==> src/rtl/rdcla_sub_pipe.sv <==
// rtl/rdcla_sub_pipe.sv - pipelined recursive-doubling carry-lookahead subtractor
//
// Computes d = a - b - bin as a + ~b + ~bin through a kill/generate/propagate
// prefix network, one register stage per doubling level, valid/ready handshake.
//
// Ports:
//   clk        rising-edge clock
//   reset      synchronous active-high reset
//   in_valid   a, b, bin valid this cycle
//   in_ready   block accepts an operand set this cycle (combinational from out_ready)
//   a, b, bin  minuend, subtrahend, borrow in
//   out_valid  result fields valid
//   out_ready  downstream accepts the result this cycle
//   d          difference modulo 2^WIDTH
//   bout       unsigned borrow out (a < b + bin)
//   zero       d == 0
//   ovf        signed overflow of the subtraction

module rdcla_sub_pipe #(
   parameter int WIDTH = 64
) (
   input  logic             clk,
   input  logic             reset,
   input  logic             in_valid,
   output logic             in_ready,
   input  logic [WIDTH-1:0] a,
   input  logic [WIDTH-1:0] b,
   input  logic             bin,
   output logic             out_valid,
   input  logic             out_ready,
   output logic [WIDTH-1:0] d,
   output logic             bout,
   output logic             zero,
   output logic             ovf
);

   localparam int LEVELS = $clog2(WIDTH);

   // Prefix arrays: index n holds bit position n-1, so index 0 is the
   // carry-in pseudo-bit (generate when bin=0, kill when bin=1).
   // Encoding: g=1 generate, p=1 propagate, both 0 kill.
   logic [LEVELS:0][WIDTH:0]   g_q, g_d, p_q, p_d;
   logic [LEVELS:0][WIDTH-1:0] pr_q, pr_d;   // per-bit propagate, kept for the sum
   logic [LEVELS:0]            sa_q, sa_d, sb_q, sb_d, v_q, v_d;

   // Final stage: resolved difference and carry out.
   logic [WIDTH-1:0] fd_q, fd_d;
   logic             fc_q, fc_d, fsa_q, fsa_d, fsb_q, fsb_d, fv_q, fv_d;

   // Output registers.
   logic [WIDTH-1:0] d_q, d_d;
   logic             bout_q, bout_d, zero_q, zero_d, ovf_q, ovf_d;
   logic             out_valid_q, out_valid_d;

   logic adv;

   always_comb begin
      adv = !out_valid_q || out_ready;

      // Stage 0: per-bit kgp of a + ~b.
      g_d[0][0]       = ~bin;
      p_d[0][0]       = 1'b0;
      g_d[0][WIDTH:1] = a & ~b;
      p_d[0][WIDTH:1] = ~(a ^ b);
      pr_d[0]         = ~(a ^ b);
      sa_d[0]         = a[WIDTH-1];
      sb_d[0]         = b[WIDTH-1];
      v_d[0]          = in_valid;

      // Doubling levels: combine with the entry 2^(j-1) below; entries with
      // nothing below in range pass through.
      for (int j = 1; j <= LEVELS; j++) begin
         g_d[j]  = g_q[j-1];
         p_d[j]  = p_q[j-1];
         for (int n = (1 << (j-1)); n <= WIDTH; n++) begin
            g_d[j][n] = g_q[j-1][n] | (p_q[j-1][n] & g_q[j-1][n - (1 << (j-1))]);
            p_d[j][n] = p_q[j-1][n] & p_q[j-1][n - (1 << (j-1))];
         end
         pr_d[j] = pr_q[j-1];
         sa_d[j] = sa_q[j-1];
         sb_d[j] = sb_q[j-1];
         v_d[j]  = v_q[j-1];
      end

      // Carry into bit i is the resolved prefix at index i. The top entry
      // spans bits 0..WIDTH-1 only, so the carry-in is folded in here.
      fd_d  = pr_q[LEVELS] ^ g_q[LEVELS][WIDTH-1:0];
      fc_d  = g_q[LEVELS][WIDTH] | (p_q[LEVELS][WIDTH] & g_q[LEVELS][0]);
      fsa_d = sa_q[LEVELS];
      fsb_d = sb_q[LEVELS];
      fv_d  = v_q[LEVELS];

      // Output data only changes when a real result arrives, so bubbles
      // leave the last (or reset) values in place.
      out_valid_d = fv_q;
      d_d         = d_q;
      bout_d      = bout_q;
      zero_d      = zero_q;
      ovf_d       = ovf_q;
      if (fv_q) begin
         d_d    = fd_q;
         bout_d = ~fc_q;
         zero_d = (fd_q == '0);
         ovf_d  = (fsa_q != fsb_q) && (fd_q[WIDTH-1] != fsa_q);
      end
   end

   always_ff @(posedge clk) begin
      if (reset) begin
         g_q         <= '0;
         p_q         <= '0;
         pr_q        <= '0;
         sa_q        <= '0;
         sb_q        <= '0;
         v_q         <= '0;
         fd_q        <= '0;
         fc_q        <= 1'b0;
         fsa_q       <= 1'b0;
         fsb_q       <= 1'b0;
         fv_q        <= 1'b0;
         d_q         <= '0;
         bout_q      <= 1'b0;
         zero_q      <= 1'b0;
         ovf_q       <= 1'b0;
         out_valid_q <= 1'b0;
      end else if (adv) begin
         g_q         <= g_d;
         p_q         <= p_d;
         pr_q        <= pr_d;
         sa_q        <= sa_d;
         sb_q        <= sb_d;
         v_q         <= v_d;
         fd_q        <= fd_d;
         fc_q        <= fc_d;
         fsa_q       <= fsa_d;
         fsb_q       <= fsb_d;
         fv_q        <= fv_d;
         d_q         <= d_d;
         bout_q      <= bout_d;
         zero_q      <= zero_d;
         ovf_q       <= ovf_d;
         out_valid_q <= out_valid_d;
      end
   end

   assign in_ready  = adv;
   assign out_valid = out_valid_q;
   assign d         = d_q;
   assign bout      = bout_q;
   assign zero      = zero_q;
   assign ovf       = ovf_q;

endmodule

==> config.mk <==
export PLATFORM = asap7
export DESIGN_NAME = rdcla_sub_pipe
export DESIGN_NICKNAME = d
export VERILOG_FILES = /design/src/rtl/rdcla_sub_pipe.sv
export SDC_FILE = /design/constraint.sdc
export NUM_CORES = 2
export LEC_CHECK = 0
export BUFFER_PORTS_ARGS = -buffer_cell BUFx2_ASAP7_75t_R
export CORE_ASPECT_RATIO = 0.75
export CORE_MARGIN = 2
export CORE_UTILIZATION = 60
export CORNER = TC
export CTS_CLUSTER_SIZE = 24
export DETAILED_ROUTE_END_ITERATION = 8
export PLACE_DENSITY = 0.81
export RECOVER_POWER = 100
export SETUP_SLACK_MARGIN = 50.0
export SLEW_MARGIN = 20
export SYNTH_ARGS = -nofsm -noshare
export SYNTH_HDL_FRONTEND = slang
export SYNTH_SLANG_ARGS = --single-unit
==> constraint.sdc <==
# times in ps, capacitances in fF
create_clock -name clk -period 265 [get_ports clk]
set_input_delay 0 -clock clk [delete_from_list [all_inputs] [get_ports clk]]
set_output_delay 0 -clock clk [all_outputs]
set_load 0.5 [all_outputs]
==> impl_metrics.ini <==
[critical_path]
cp-start-kind = flip-flop
worst-setup-path-type = flip-flop to flip-flop
crit_fanout = 7
cp-end-kind = flip-flop
r2r_cells = 9
crit_required_ps = 347
crit_arrival_ps = 375

[drt]
drtIter0Drc = 2019
num_vias = 55730
wl_um = 19120
drc = 0
wl_per_cell_um = 2.923
wirelength_m2_um = 7102
top_layer_used = M7
drtPass1Iterations = 5
viasPerCell = 8.520
m4_length_um = 2440
route.m3.wl_um = 9035
drtAntennaViolNets = 0

[sta]
rsz0062_at_grt = yes
min_period_over_period_pct = 110.6
min_period_ps = 293.0
holdWs_ps = 1.819
setup_viol = 1019
setup_ws_ps = -28.00
final-hold-violation-count = 0
worstMarginPinSlew_ps = 300.0
drv_slew = 0
relSlewSlack_pct = 6.250
fin_skew_ps = 10.95
fmax_mhz = 3413

[placement]
io_buffers = 201
hpwlAfterDp_um = 11830
post-place-ws_ps = -7.289
place.gp.congestion = 0.5844

[global_routing]
grt_overflow_total = 0
grt_max_degree = 125
first_global_vias = 47830
track_usage_pct = 13.00
grt_pass1_wl_um = 27450

[run_status]
failed_checks = negative setup slack
status = complete, but fails checks

[die]
core_mm2 = 0.001296
start_util_pct = 60.70
fp.dieH_um = 35.36
die_area_mm2 = 0.001620
boundaryPins = 202
fp.dieW_um = 45.81
rows = 115

[yosys]
synth_cells = 5341
syn-num-nets = 5474
yosysTopAreaCell = DFFHQNx1
synth_seq_cells = 1324
synth_top_area_share_pct = 49.08
synth_ff_type = DFFHQNx1
ys_async_sr_fraction_pct = 0
avgSynthCellArea_um2 = 0.1473
synth_area_leaders = DFFHQNx1 49%, OA211x2 14%, AOI211x1 7.3%
synth_warnings = 1
synth.distinct_cells = 25
yosysSeqAreaShare_pct = 49.08
syn_area_um2 = 786.7

[finish]
n_antenna_cell = 0
nets = 6350
drive_gt1_share_pct = 46.19
multi_input_area_um2 = 354.2
final_common_cell = DFFHQNx1
layout-area-overhead-vs-synth_pct = 15.64
final_cell_mix = 1,324 x DFFHQNx1, 929 x OA211x2, 929 x BUFx2, 522 x NAND2x1, 390 x NOR2x1
seq_area_um2 = 386.1
fillers = 5401

[clock_network]
clkLatencyLatePin_ps = 108
clk_pin_slew_ps = 17
htreeDepth = 3
root_buffer = BUFx8
tritoncts = done
cts_sinks = 1324
cts_inserted_buffers = 67
cts_buffer_depth = 3

[job]
drv_cap = 0

[min_path]
min_path_type = input port to flip-flop
whs_path_depth = 5

[power]
power_density_mw_per_mm2 = 12010
worst_ir_drop_vdd_v = 0.006867
leakage_nw = 920.0
-- synthesized netlist by cell type (2+ instances only) --
cell,number
OR2x2,3
AND4x1,12
OA211x2,929
XOR2x2,64
BUFx6f,2
AND5x1,7
NOR2x2,2
DFFHQNx1,1324
BUFx4f,6
AO21x1,65
BUFx2,325
NOR2x1,393
AOI21x1,2
AND2x2,65
BUFx3,107
XNOR2x2,64
OR3x1,265
AOI211x1,328
NAND2x1,597
AND3x1,64
OA21x2,328
INVx1,386
-- cells by family (layout without fill, tap and decap cells) --
logic type,after synthesis,in the layout,share of synthesized area (%)
AO/OA/AOI/OAI,1654,1654,26.11
AND/OR/NAND/NOR,1408,1408,15.72
flip-flops,1324,1324,49.08
buffers and inverters,827,1739,6.481
XOR/XNOR,128,128,2.610
-- per-stage QoR --
step	utilization, %	area [µm²]	cells	setup TNS, ps	total power, mW
finish	70.19	909.7	6541	-11144	10.92
floorplan	-	802.7	5341	0	6.868
global placement	62.28	807.3	5603	-127.6	6.982
global route	70.19	909.7	6541	-13023	11.07
detailed placement	62.28	807.3	5603	-333.9	6.989
CTS	69.11	895.7	6462	-2869	10.86
-- routing by layer --
metal | global-route usage [%] | vias up
M2 | 32.75 | 30560
M6 | 0.007454 | 2
M4 | 3.432 | 424
M3 | 25.15 | 4467
M7 | 0.03733 | -
M1 | - | 20270
M5 | 2.219 | 10
-- registers in the layout, summed over array words and instances (netlist names), 7 cells and up --
signal and count:
v_q 7, g_q 392, p_q 264, pr_q 64, sb_q 7, pr_d 384, sa_q 7, g_d 63
fd_q 64, d 64
-- area by class of cell --
cell class | instances | area share, %
sequential | 1324 | 42.44
multi-input combinational | 3190 | 38.93
timing repair buffer | 1247 | 13.07
clock buffer | 101 | 2.720
inverter | 387 | 1.874
tap | 288 | 0.9232
clock inverter | 4 | 0.04648
-- power breakdown --
group,leakage [nW],internal [mW],switching [mW],total (mW)
combinational,590,0.449,0.341,0.790
clock,38.3,1.93,1.98,3.91
sequential,292,6.08,0.144,6.23
total,920,8.46,2.46,10.9
-- worst paths after layout --
kind | startpoint | end | slack (ps)
setup / recovery | out_valid | p_q[96] | -28
hold / removal | reset | p_q[212] | 2
setup reg to reg | out_valid | p_q[96] | -28
hold reg to reg | g_q[362] | g_q[362] | 58
-- critical path, stage by stage (launching register included) --
cell and delay, ps:
DFFHQNx1 64, NOR2x2 26, BUFx6f 28, BUFx12f 21, BUFx12f 22, BUFx6f 21
BUFx12f 18, OR3x1 27, OA21x2 19, NOR2x1 10
-- timing repair --
item | 4_1_cts | 5_1_grt
cloned | 13 | 40
setup buffers | 24 | 38
pin swaps | 32 | 23
gates resized for setup | 90 | 100
setup endpoints to repair | 1316 | 1320
endpoints found under the hold margin | 504 | 7
hold buffers | 717 | 1
(Power assumes the default switching activity.)
